===== src/rtl/cpu_pkg.sv =====
// Shared types and widths for the CPU run controller.
package cpu_pkg;

  localparam int PC_W  = 11;  // program counter width
  localparam int SEL_W = 2;   // program-select width (programs 0..2)
  localparam int CNT_W = 32;  // execution-cycle counter width

  localparam logic [SEL_W-1:0] LAST_PROG = 2'd2;

  typedef enum logic [1:0] {
    ST_ARM  = 2'd0,
    ST_RUN  = 2'd1,
    ST_DONE = 2'd2
  } run_state_e;

  // Rotate through programs 0 -> 1 -> 2 -> 0.
  function automatic logic [SEL_W-1:0] next_prog(input logic [SEL_W-1:0] sel);
    return (sel == LAST_PROG) ? '0 : sel + 2'd1;
  endfunction

endpackage


===== src/rtl/cycle_counter.sv =====
// Execution-cycle counter: clears on request, counts while enabled,
// holds its value otherwise, and flags the last budgeted cycle.
module cycle_counter
  import cpu_pkg::*;
#(
  parameter logic [31:0] MAX_CYCLES = 32'd100000
) (
  input  logic             i_clk,
  input  logic             i_reset,
  input  logic             i_clr,
  input  logic             i_en,
  output logic [CNT_W-1:0] o_count,
  output logic             o_tc
);

  logic [CNT_W-1:0] r_count;

  // Count register: reset/clear to zero, increment when enabled, else freeze.
  // NOTE: sequential state uses non-blocking assignments so every flop samples
  // pre-edge values regardless of statement order.
  always_ff @(posedge i_clk) begin
    if (i_reset || i_clr) begin
      r_count <= '0;
    end else if (i_en) begin
      r_count <= r_count + CNT_W'(1);
    end
  end

  // Terminal count: this enabled cycle is the last one the budget allows.
  assign o_tc    = (r_count == (MAX_CYCLES - 32'd1));
  assign o_count = r_count;

endmodule


===== src/rtl/run_ctrl.sv =====
// Run controller: arms the PC at a program entry, enables execution, counts
// RUN cycles and raises Ack on halt or budget exhaustion. Programs rotate 0/1/2.
module run_ctrl #(
  parameter int                PC_W       = cpu_pkg::PC_W,
  parameter logic [PC_W-1:0]   ENTRY0     = '0,
  parameter logic [PC_W-1:0]   ENTRY1     = '0,
  parameter logic [PC_W-1:0]   ENTRY2     = '0,
  parameter logic [31:0]       MAX_CYCLES = 32'd100000
) (
  input  logic                        Clk,
  input  logic                        Reset,
  input  logic                        Start,
  input  logic                        Halt,
  output logic                        PcInit,
  output logic [PC_W-1:0]             PcInitAddr,
  output logic                        RunEn,
  output logic                        Ack,
  output logic [cpu_pkg::SEL_W-1:0]   ProgSel,
  output logic [cpu_pkg::CNT_W-1:0]   CycleCount,
  output logic                        TimedOut
);

  import cpu_pkg::*;

  run_state_e       r_state;
  run_state_e       w_next_state;
  logic [SEL_W-1:0] r_prog_sel;
  logic             r_timed_out;
  logic             w_running;
  logic             w_rearm;
  logic             w_tc;

  assign w_running = (r_state == ST_RUN);
  assign w_rearm   = (r_state == ST_DONE) && Start;

  cycle_counter #(
    .MAX_CYCLES (MAX_CYCLES)
  ) u_cycle_counter (
    .i_clk   (Clk),
    .i_reset (Reset),
    .i_clr   (w_rearm),
    .i_en    (w_running),
    .o_count (CycleCount),
    .o_tc    (w_tc)
  );

  // State register.
  always_ff @(posedge Clk) begin
    if (Reset) begin
      r_state <= ST_ARM;
    end else begin
      r_state <= w_next_state;
    end
  end

  // Next-state logic: Start holds ARM, halt beats budget in RUN, Start re-arms from DONE.
  // NOTE: default assigned first so no path leaves the output unassigned (no latch).
  always_comb begin
    w_next_state = r_state;
    unique case (r_state)
      ST_ARM:  if (!Start)          w_next_state = ST_RUN;
      ST_RUN:  if (Halt || w_tc)    w_next_state = ST_DONE;
      ST_DONE: if (Start)           w_next_state = ST_ARM;
      default:                      w_next_state = ST_ARM;
    endcase
  end

  // Program select and timeout flag: advance/clear on re-arm, flag budget-only endings.
  always_ff @(posedge Clk) begin
    if (Reset) begin
      r_prog_sel  <= '0;
      r_timed_out <= 1'b0;
    end else if (w_rearm) begin
      r_prog_sel  <= next_prog(r_prog_sel);
      r_timed_out <= 1'b0;
    end else if (w_running && !Halt && w_tc) begin
      r_timed_out <= 1'b1;
    end
  end

  // Moore outputs and entry-address mux.
  always_comb begin
    PcInit     = (r_state == ST_ARM);
    RunEn      = (r_state == ST_RUN);
    Ack        = (r_state == ST_DONE);
    PcInitAddr = ENTRY2;
    case (r_prog_sel)
      2'd0:    PcInitAddr = ENTRY0;
      2'd1:    PcInitAddr = ENTRY1;
      default: PcInitAddr = ENTRY2;
    endcase
  end

  assign ProgSel  = r_prog_sel;
  assign TimedOut = r_timed_out;

endmodule


===== config.mk =====
export PLATFORM = asap7
export DESIGN_NAME = run_ctrl
export DESIGN_NICKNAME = d
export VERILOG_FILES = /design/src/rtl/cpu_pkg.sv /design/src/rtl/cycle_counter.sv /design/src/rtl/run_ctrl.sv
export SDC_FILE = /design/constraint.sdc
export NUM_CORES = 1
export LEC_CHECK = 0
export ABC_AREA = 1
export BUFFER_PORTS_ARGS = -buffer_cell BUFx2_ASAP7_75t_R
export CORE_MARGIN = 1
export CORE_UTILIZATION = 52
export CORNER = TC
export CTS_BUF_LIST = BUFx16f_ASAP7_75t_R
export DETAILED_ROUTE_END_ITERATION = 10
export PLACE_DENSITY = 0.83
export SLEW_MARGIN = 20
export SYNTH_ARGS = -nofsm -noshare
export SYNTH_HDL_FRONTEND = slang
export SYNTH_HIERARCHICAL = 1
export SYNTH_MINIMUM_KEEP_SIZE = 0
export SYNTH_SLANG_ARGS = --single-unit
export TNS_END_PERCENT = 30

===== constraint.sdc =====
# times in ps, capacitances in fF
create_clock -name Clk -period 280 [get_ports Clk]
set_input_delay 56 -clock Clk [delete_from_list [all_inputs] [get_ports Clk]]
set_output_delay 56 -clock Clk [all_outputs]
set_load 1 [all_outputs]

**Word-level counts from Yosys, hierarchy flattened**

Cells that the tools add are included.

- Add/subtract/negate cells: 2
- Equality and inequality tests: 7
- Multiplexer cells: 5
- Reductions and logical operators: 9

Operator list:

| cell | count |
|---|---|
| 32-bit by 1-bit adder with 32-bit output (second input constant) | 1 |
| 32-bit by 17-bit equality test with 1-bit output (second input constant) | 1 |
| 2-bit two-way mux | 4 |
| 2-bit case mux with 3 select lines | 1 |
| 2-bit equality test (second input constant) | 2 |
| 2-bit != test (second input constant) | 2 |
| 1-bit logical AND | 3 |
| 3-bit AND reduction | 1 |
| 2-bit by 1-bit adder with 2-bit output (second input constant) | 1 |
| 2-bit by 1-bit equality test with 1-bit output (second input constant) | 1 |
| 2-bit logical NOT | 1 |
| 1-bit logical OR | 2 |
| 2-bit by 1-bit != test with 1-bit output (second input constant) | 1 |
| 2-bit OR reduction | 1 |
| 1-bit logical NOT | 1 |

- Flip-flop bits (word level): 37
- Input bits: 4
- Output and inout bits: 49
- Word-level logic and storage cells: 27

**Depth between registers and ports, before layout**

Gate-level depths: netlist of run 1.

- Depth in word-level cells: 4
- Gate-level depth with buffers: 9

**Hierarchy**

Netlist of run 1, hierarchy kept.

Modules (own cells, without submodules):

| module | times used | cells each | area each (µm²) |
|---|---|---|---|
| cycle_counter | 1 | 290 | 35.473 |
| run_ctrl | 1 | 49 | 5.307 |

**Least setup slack after synthesis of run 1**

OpenSTA, ideal clock, no wires.

- Path type: register to register
- From: reg r_state[0]
- To: reg u_cycle_counter.r_count[31] (netlist: u_cycle_counter/o_count[31])
- Arrival: 258.4 ps
- Data required time: 259.6 ps
- Path slack: 1.2 ps
- Stages on the path, launching flop included: 9
- Period minus slack after synthesis: 278.8 ps
- Path through: DFFHQNx1 -> NOR2x2 -> BUFx6f -> NAND2x1 -> NOR2x1 -> NAND2x2 -> NOR3x1 -> AND2x2 -> NOR2x2

- Elaborated cells between the ends (all ways): 4
- Those cells by class: eq/ne: 2; reduce/logical: 2

RTL lines:

| item | RTL line | text |
|---|---|---|
| start: declaration | run_ctrl.sv:25 | `run_state_e r_state;` |
| start signal: assignment | run_ctrl.sv:52 | `r_state <= w_next_state;` |
| 2-bit by 1-bit equality test with 1-bit output | -- |  |
| named net RunEn | run_ctrl.sv:16 | `output logic RunEn,` |
| end signal: assignment | cycle_counter.sv:25 | `r_count <= r_count + CNT_W'(1);` |
| end: declaration | cycle_counter.sv:16 | `logic [CNT_W-1:0] r_count;` |

The timed path passes the listed nets, and every way through them passes these cells.
A chain may end at the register's enable or synchronous reset.

**Worst setup path after layout of run 1**

- From: reg r_state[0]
- To: out RunEn

- Longest elaborated chain between the ends: 1

RTL lines:

| item | RTL line | text |
|---|---|---|
| 2-bit by 1-bit equality test with 1-bit output | run_ctrl.sv:84 | `RunEn = (r_state == ST_RUN);` |
| end: declaration | run_ctrl.sv:16 |  |

No other way between the ends.

==> results of run 1 <==
flip-flops by register name (all words and copies together), names as in the netlist:
| register | flops |
|---|---|
| u_cycle_counter/o_count | 32 |
| TimedOut | 1 |
| r_state | 2 |
| ProgSel | 2 |
worst max-delay path: cells and delay by family (launching register included):
family | cells | cell delay (ps)
buf+inv | 2 | 57
flops | 1 | 80
simple gates | 1 | 38
cells by family after synthesis:
kind of cell,count (synthesis),synth area share (%)
AOI/OAI and AO/OA,45,12.7
buffers and inverters,72,10.4
DFF,37,26.5
other,1,0.107
and+or+nand+nor,184,50.3
per-layer routing:
metal	track usage, %	up-vias	share of wire (%)
M2	17.4	1488	39
M6	0	0	0
M5	2.26	0	3.0
M3	16.3	124	51
M7	0	-	0
M1	-	1136	-
M4	2.41	35	6.6
worst paths after layout:
check | from | endpoint | slack, ps | cells after the start
worst max-delay path | r_state[0] | RunEn | 8 | 3
worst min-delay path | Reset | r_state[1] | 34 | 2
worst max register to register | r_state[0] | u_cycle_counter/o_count[31] | 16 | 7
worst min register to register | TimedOut | TimedOut | 66 | 3
cells in the final DEF, fill, tap and decap left out, types with 8 or more instances in the layout:
cell type,instances
AND3x1,10
NOR3x1,8
BUFx2,41
AND2x2,15
OAI21x1,22
NAND3x1,8
NAND2x2,14
NOR2x2,28
NOR2x1,45
INVx1,44
AOI21x1,12
BUFx3,18
TIELOx1,11
DFFHQNx1,37
NAND2x1,37
metrics by stage:
stage | total power, µW | instance area, µm²
after global placement | 191 | 46.0
after detailed placement | 192 | 46.0
after floorplan | 188 | 41.2
after CTS | 379 | 47.7
final | 379 | 47.7
after global routing | 385 | 47.7
cell type report:
cell class / count / area (µm²) / area share, %
Clock buffer: 5 / 1.60 / 3.36
Clock inverter: 2 / 0.102 / 0.214
Inverter: 51 / 2.42 / 5.08
Multi-Input combinational cell: 229 / 25.7 / 53.9
Sequential cell: 37 / 10.8 / 22.6
Tap cell: 64 / 1.87 / 3.91
Tie cell: 11 / 0.481 / 1.01
Timing Repair Buffer: 60 / 4.71 / 9.88
power breakdown:
group | total [µW] | switching, µW | internal (µW)
sequential | 163 | 2.32 | 160
clock | 190 | 65.8 | 125
combinational | 25.5 | 16.5 | 8.96
==> run summary, run 1 <==
Core Util, Final - 62.7%
Place WS - 11.7 ps
Critical Path RT - 224 ps
Worst skew pair latency - 41 ps
Root Buffer - BUFx16f
Worst-path clk slew - 10 ps
# Max-Cap Violations - 0
IR drop worst, VDD - 3050 µV
Most common cell in the synthesized netlist - NOR2x1
Synth top area share - 26.5%
Worst min path class - primary input to flop
Worst EP arrival - 216 ps
Die width - 10.9 µm
Yosys top cell by area - DFFHQNx1
First-pass GRT wire length - 1250 µm
Total number of vias - 2783
Nets - 399
CP endpoint kind - output port
Largest fanout on the critical path - 6
Dpl cells - 452
DPL Wire Length - 614 µm
Antenna viol nets, final - 0
Top cells by area, synth - DFFHQNx1, NOR2x2, NOR2x1
Port Buffer Count - 41
Seq/Total Area, Yosys - 26.5%
Ys Warns - 33
M4 Wirelength - 49 µm
Power per Cell Area - 7940 nW/µm²
Setup TNS - 0 ps
Slowest stage delay, CP - 80 ps
Max-slew headroom - 75.5%
Gates resized, CTS repair - 0
Vias in the first global route - 2716
Hold Buf Count CTS - 0
Async SR Flop Fraction - 0%
Gate Count Post-Synth - 339
Dominant synthesized flop cell - DFFHQNx1
# rows - 32
Grt ovf - 0
Yosys reg bits - 37
CTS Buf Count - 5
Antenna cell count - 0
Core box area - 76.0 µm²
GRT Overall Usage - 7.93%
Syn_area_per_cell - 0.120 µm²
Final std cells w/o fill - 459
Largest net degree at the start of global routing - 18
Count of pins over their slew limit - 0
Via density - 6.06
Status - completed
DR pass1 iterations - 3
Synth Cell Area - 40.8 µm²
Setup slack after layout - 8.10 ps
Final number of setup-violating endpoints - 0
Worst slew pin tran - 78.3 ps
# clock sinks - 37
DR DRC count - 0
WL M3 - 377 µm
Cell at the slowest stage of the critical path - DFFHQNx1
RSZ-0062 raised after global routing - no
WL per Instance - 1.62 µm
CTS tree - done
Post-synth top cells - NOR2x1, INVx1, DFFHQNx1, NAND2x1, NOR2x2
Final worst path period need - 272 ps
Final hold violations - 0
Routability cong. - 0.540
Critical path type - flop to output port
Filler instances - 414
Static Leak - 0.0429 µW
Post-CTS setup buffers - 0
Fmax - 3.68 GHz
Initial core utilization - 53.6%
CTS Buffer Depth - 2
Tcrit/Tclk final - 97.1%
DRT Wirelength - 742 µm
Number of DRC markers in iteration 0 - 52
Max H-tree Level - 2
Die Y - 10.9 µm
Hold WS - 33.9 ps
Wl on M2 - 293 µm
Netlist cell types - 32
Crit path launch type - flop
Layout cell share with drive strength beyond 1 - 36.5%
Worst-path cell chain - NOR2x2 -> BUFx3 -> BUFx2
Clock Skew - 2.73 ps
Area grow syn2layout - 16.9%
Die area - 118 µm²
Num ports - 53
(Power assumes the default switching activity.)
==> run 2, diff against run 1 <==
- BUFFER_PORTS_ARGS: -buffer_cell BUFx2_ASAP7_75t_R -> -buffer_cell BUFx3_ASAP7_75t_R
- CTS_CLUSTER_SIZE: default -> 25
- RECOVER_POWER: default -> 100
==> run 2 against run 1 <==
Against the previous run: via count is 3.5% lower; non-clock buffer count is 1 lower; critical endpoint is now u_cycle_counter/o_count[10]; sequential power hardly changed; design area is 0.21% higher; clock skew is 0.18 ps lower; worst setup slack better by 7.5 ps; die area stayed put; fmax is 2.8% higher; clock power is 18% higher; register-to-register slack hardly changed; combinational power is 3% lower; count of clock-buffer cells in the layout is 1 higher.
==> run summary, run 2 (synthesis gave the netlist of run 1 again) <==
Status - completed
Hold path cells - 2 (unchanged)
Critical Path RT - 315 ps (+91 ps)
CTS Buf Count - 5 (unchanged)
GRT Overall Usage - 7.54% (-0.40 points)
Power per Cell Area - 8600 nW/µm² (+8.3%)
Nets - 398 (-0.25%)
Worst slew pin tran - 79.1 ps (+0.849 ps)
# Max-Cap Violations - 0 (unchanged)
Worst r2r path cells - 8 (+1)
CTS Buffer Depth - 2 (unchanged)
Count of pins over their slew limit - 0 (unchanged)
Die width - 10.9 µm (unchanged)
Final hold violations - 0 (unchanged)
Grt ovf - 0 (unchanged)
Die area - 118 µm² (unchanged)
Static Leak - 0.0434 µW (+1.1%)
Flop pwr share - 39.5% (-3.5 points)
# clock sinks - 37 (unchanged)
Via density - 5.85 (-3.5%)
Clock Power Share - 54.5% (+4.2 points)
M2 Resource Use GR - 16.6% (-0.82 points)
Max H-tree Level - 2 (unchanged)
Port Buffer Count - 41 (unchanged)
# rows - 32 (unchanged)
Max-slew headroom - 75.3% (-0.27 points)
Worst-path clk slew - 11 ps (about the same)
RSZ-0062 raised after global routing - no
GRT M4 Usage - 2.54% (+0.13 points)
Grt M3 use - 15.6% (-0.77 points)
Root Buffer - BUFx16f
IR drop worst, VDD - 3520 µV (+15%)
DPL Wire Length - 591 µm (-3.7%)
DRT Wirelength - 712 µm (-4.0%)
Routability cong. - 0.519 (-4.0%)
Worst min path class - primary input to flop
Vias in the first global route - 2646 (-2.6%)
Tcrit/Tclk final - 94.4% (-2.7 points)
Overall Power - 411 µW (+8.6%)
Comb power frac - 6.0% (-0.7 points)
Final number of setup-violating endpoints - 0 (unchanged)
Placed cell area - 46.5 µm² (+1.1%)
Num ports - 53 (unchanged)
Worst EP arrival - 299 ps (+83 ps)
Dpl cells - 451 (-0.22%)
Max reg flops - 32 (unchanged)
Fmax - 3.78 GHz (+2.8%)
P_int - 320 µW (+8.9%)
Design area - 47.8 µm² (+0.21%)
Commonest non-fill, non-tap cells in the layout - INVx1, NOR2x1, NAND2x1
DR DRC count - 0 (unchanged)
Clock Skew - 2.55 ps (-0.179 ps)
Worst skew pair latency - 40 ps (about the same)
Largest fanout on the critical path - 8 (+2)
CTS tree - done
Sw Share - 22.1% (-0.24 points)
WL per Instance - 1.55 µm (-4.0%)
Layer with the highest usage - M2
DR pass1 iterations - 2 (-1)
Net load switching power - 90.9 µW (+7.4%)
Antenna viol nets, final - 0 (unchanged)
Number of DRC markers in iteration 0 - 29 (-44%)
Final worst path period need - 264 ps (-7.47 ps)
Initial core utilization - 53.6% (unchanged)
Die Y - 10.9 µm (unchanged)
Area grow syn2layout - 17.2%
Critical path type - flop to flop
Hold WS - 28.0 ps (-5.85 ps)
Final std cells w/o fill - 459 (unchanged)
Core box area - 76.0 µm² (unchanged)
First-pass GRT wire length - 1180 µm (-5.1%)
Layout cell share with drive strength beyond 1 - 35.4% (-1.0 points)
Antenna cell count - 0 (unchanged)
CP endpoint kind - flop
Crit path launch type - flop
Largest net degree at the start of global routing - 18 (unchanged)
Total number of vias - 2686 (-3.5%)
[run 2: changes by cell type in the layout (fill, tap and decap cells not counted)]
cell	delta
INVx5	+1
BUFx16f	+1
DFFHQNx2	+1
INVx2	-3
NOR2x2	-1
DFFHQNx1	-1
NAND2x2	-1
NAND3x1	+1
NOR2x1	+1
INVx1	+2
NAND3x2	-1
NAND2x1	+1
BUFx3	+5
BUFx2	-6
[run 2: area by class of cell]
cell class / count / area [µm²]
clock inverters: 2 / 0.175
repair buffers: 59 / 4.71
clock buffers: 6 / 1.92
flip-flops and latches: 37 / 10.8
inverters: 51 / 2.36
tie cells: 11 / 0.481
multi-input cells: 229 / 25.5
well taps: 64 / 1.87
fillers: 423 / 28.3
[run 2: layer usage]
metal  part of all wire [%]  wire, µm
M5                      1.8        13
M2                       41       293
M6                        0         0
M4                      6.2        44
M7                        0         0
M3                       51       360
[run 2: final timing paths]
kind,start,end,slack (ps)
max,r_state[1],u_cycle_counter/o_count[10],16
min,Reset,r_state[0],28
max reg2reg,r_state[1],u_cycle_counter/o_count[10],16
min reg2reg,TimedOut,TimedOut,66
[run 2: critical path, cell delays in order, from the launching register on]
cell and delay, ps:
DFFHQNx1 64, INVx4 19, NOR2x2 29, BUFx3 36, NAND2x1 35, NOR2x2 22
AND2x4 23, OAI21x1 17, NOR2x2 12
[run 2: power by group through the flow]
stage	logic (µW)	clock network, µW	registers [µW]
floorplan	21.8	0	166
global placement	25.6	0	166
detailed placement	25.9	0	166
CTS	26.0	224	162
global route	26.2	230	162
finish	24.8	224	162
[run 2: what timing repair did]
| item | in CTS | in global routing |
|---|---|---|
| hold buffers | 0 | 0 |
| gates resized for setup | 0 | 1 |
| setup endpoints to repair | 0 | 7 |
| setup buffers | 0 | 0 |
[run 2: stage by stage]
stage,util [%],setup TNS (ps),worst slack (ps)
after CTS,63.9,0,2.54
after floorplan,-,0,1.18
final,62.8,0,15.6
after detailed placement,61.1,-2.47,-2.33
after global routing,62.8,0,8.46
after global placement,61.1,0,3.31
==> run 3, diff against run 2 <==
- CORE_UTILIZATION: 52 -> 45
- MAX_ROUTING_LAYER: default -> M5
- PLACE_DENSITY: 0.83 -> 0.74
==> run 3 against run 2 <==
Against the previous run: final cell count up 1.3%; first-iteration DRC count down 52%; largest cell class unchanged; sequential power about the same; total power fell by 0.49%; largest power group unchanged; count of clock-buffer cells in the layout unchanged; sequential share of layout area is 0.19 points lower; highest routed layer unchanged.
==> run summary, run 3 (synthesis gave the netlist of run 1 again) <==
Grt M3 use - 14.6% (-1.0 points)
Final worst path period need - 269 ps (+4.97 ps)
DR DRC count - 0 (unchanged)
Via density - 5.92 (+1.2%)
Total number of vias - 2755 (+2.6%)
Count of pins over their slew limit - 0 (unchanged)
CP endpoint kind - flop
Antenna cell count - 0 (unchanged)
CTS Buf Count - 5 (unchanged)
Grt ovf - 0 (unchanged)
DRT Wirelength - 745 µm (+4.6%)
Worst-path clk slew - 10 ps (about the same)
Die Y - 11.5 µm (+6.1%)
GRT M4 Usage - 2.27% (-0.27 points)
Critical Path RT - 307 ps (-8 ps)
Root Buffer - BUFx16f
Worst EP arrival - 297 ps (-3 ps)
Critical path type - flop to flop
Clock Skew - 2.78 ps (+0.229 ps)
Power per Cell Area - 8500 nW/µm² (-1.2%)
IR drop worst, VDD - 4370 µV (+24%)
# rows - 34 (+6.3%)
Vias in the first global route - 2757 (+4.2%)
Post-CTS setup buffers - 0 (unchanged)
WL per Instance - 1.60 µm (+3.3%)
Nets - 400 (+0.50%)
Final std cells w/o fill - 465 (+1.3%)
Largest net degree at the start of global routing - 17 (-1)
Number of DRC markers in iteration 0 - 14 (-52%)
Max H-tree Level - 2 (unchanged)
Core box area - 86.8 µm² (+14%)
Most common cell after layout, fill and taps aside - INVx1
Static Leak - 0.0436 µW (+0.46%)
Crit path launch type - flop
Layer with the highest usage - M2
Tcrit/Tclk final - 96.2% (+1.8 points)
Reg-to-Reg Start - r_state[0]
M2 Resource Use GR - 16.2% (-0.34 points)
Worst r2r path cells - 7 (-1)
Max-slew headroom - 75.1% (-0.22 points)
Worst skew pair latency - 40 ps (about the same)
Worst min path class - primary input to flop
DPL Wire Length - 621 µm (+5.1%)
Final hold violations - 0 (unchanged)
First-pass GRT wire length - 1260 µm (+6.4%)
Dpl cells - 457 (+1.3%)
R2R setup slack - 11 ps (-5 ps)
Final number of setup-violating endpoints - 0 (unchanged)
Worst slew pin tran - 79.8 ps (+0.696 ps)
Layout cell share with drive strength beyond 1 - 36.0% (+0.58 points)
# clock sinks - 37 (unchanged)
Hold Buf Count CTS - 0 (unchanged)
Gates resized, CTS repair - 0 (unchanged)
Setup TNS - 0 ps (unchanged)
Fmax - 3.71 GHz (-1.8%)
Routability cong. - 0.616 (+19%)
Port Buffer Count - 41 (unchanged)
GRT Overall Usage - 9.32% (+1.8 points)
Filler instances - 492 (+16%)
# Max-Cap Violations - 0 (unchanged)
Worst R2R End - u_cycle_counter/o_count[14]
RSZ-0062 raised after global routing - no
Max reg flops - 32 (unchanged)
DR pass1 iterations - 4 (+2)
Status - completed
Largest fanout on the critical path - 8 (unchanged)
Die width - 11.5 µm (+6.1%)
CTS tree - done
Die area - 133 µm² (+13%)
Hold EP - r_state[1]
Area grow syn2layout - 18.0%
Initial core utilization - 47.0% (-6.6 points)
Hold path startpoint - Reset
Hold path cells - 2 (unchanged)
Num ports - 53 (unchanged)
CTS Buffer Depth - 2 (unchanged)
Commonest non-fill, non-tap cells in the layout - INVx1, NOR2x1, NAND2x1
Antenna viol nets, final - 0 (unchanged)
## run 3: layout make-up
cell class              count  area [µm²]  area share (%)
multi-input cells         229        25.6            53.3
clock buffers               6        1.92            4.00
repair buffers             61        4.81            10.0
inverters                  51        2.36            4.91
flip-flops and latches     37        10.8            22.4
tie cells                  11       0.481            1.00
well taps                  68        1.98            4.12
clock inverters             2       0.131           0.273
## run 3: power by group
group	switching [µW]	total [µW]	internal (µW)
combinational	16.6	25.6	8.92
sequential	2.10	162	160
clock	71.3	221	150
## run 3: per-layer routing
| layer | up-vias | wire length (µm) |
|---|---|---|
| M6 | 0 | 0 |
| M2 | 1475 | 308 |
| M4 | 29 | 50 |
| M7 | - | 0 |
| M5 | 0 | 19 |
| M3 | 112 | 366 |
| M1 | 1139 | - |
## run 3: worst max path at each step
stage          startpoint                     endpoint  depth (start not counted)  slack (ps)
2_1_floorplan  r_state[0]  u_cycle_counter/o_count[31]                          8           1
6_report       r_state[0]  u_cycle_counter/o_count[14]                          7          11
3_5_place_dp   r_state[0]  u_cycle_counter/o_count[14]                          7           8
5_1_grt        r_state[0]  u_cycle_counter/o_count[14]                          7           3
3_3_place_gp   r_state[0]  u_cycle_counter/o_count[14]                          7          11
4_1_cts        r_state[0]                        RunEn                          3           7
## run 3: critical path, stage by stage (launching register included)
cell	delay (ps)
DFFHQNx1	75
NOR2x2	37
BUFx3	38
INVx2	21
BUFx2	30
NOR2x2	14
AO21x1	30
NOR2x2	11
## run 3: metrics by stage
step / power [µW] / hold WS [ps] / setup slack [ps] / cell area [µm²] / util [%]
2_1_floorplan: 188 / 50.7 / 1.18 / 41.2 / -
3_3_place_gp: 192 / 66.6 / 11.3 / 46.8 / 53.9
3_5_place_dp: 193 / 67.0 / 8.08 / 46.8 / 53.9
4_1_cts: 411 / 29.7 / 7.44 / 48.8 / 56.3
5_1_grt: 416 / 30.2 / 2.96 / 48.1 / 55.5
6_report: 409 / 29.9 / 10.6 / 48.1 / 55.5
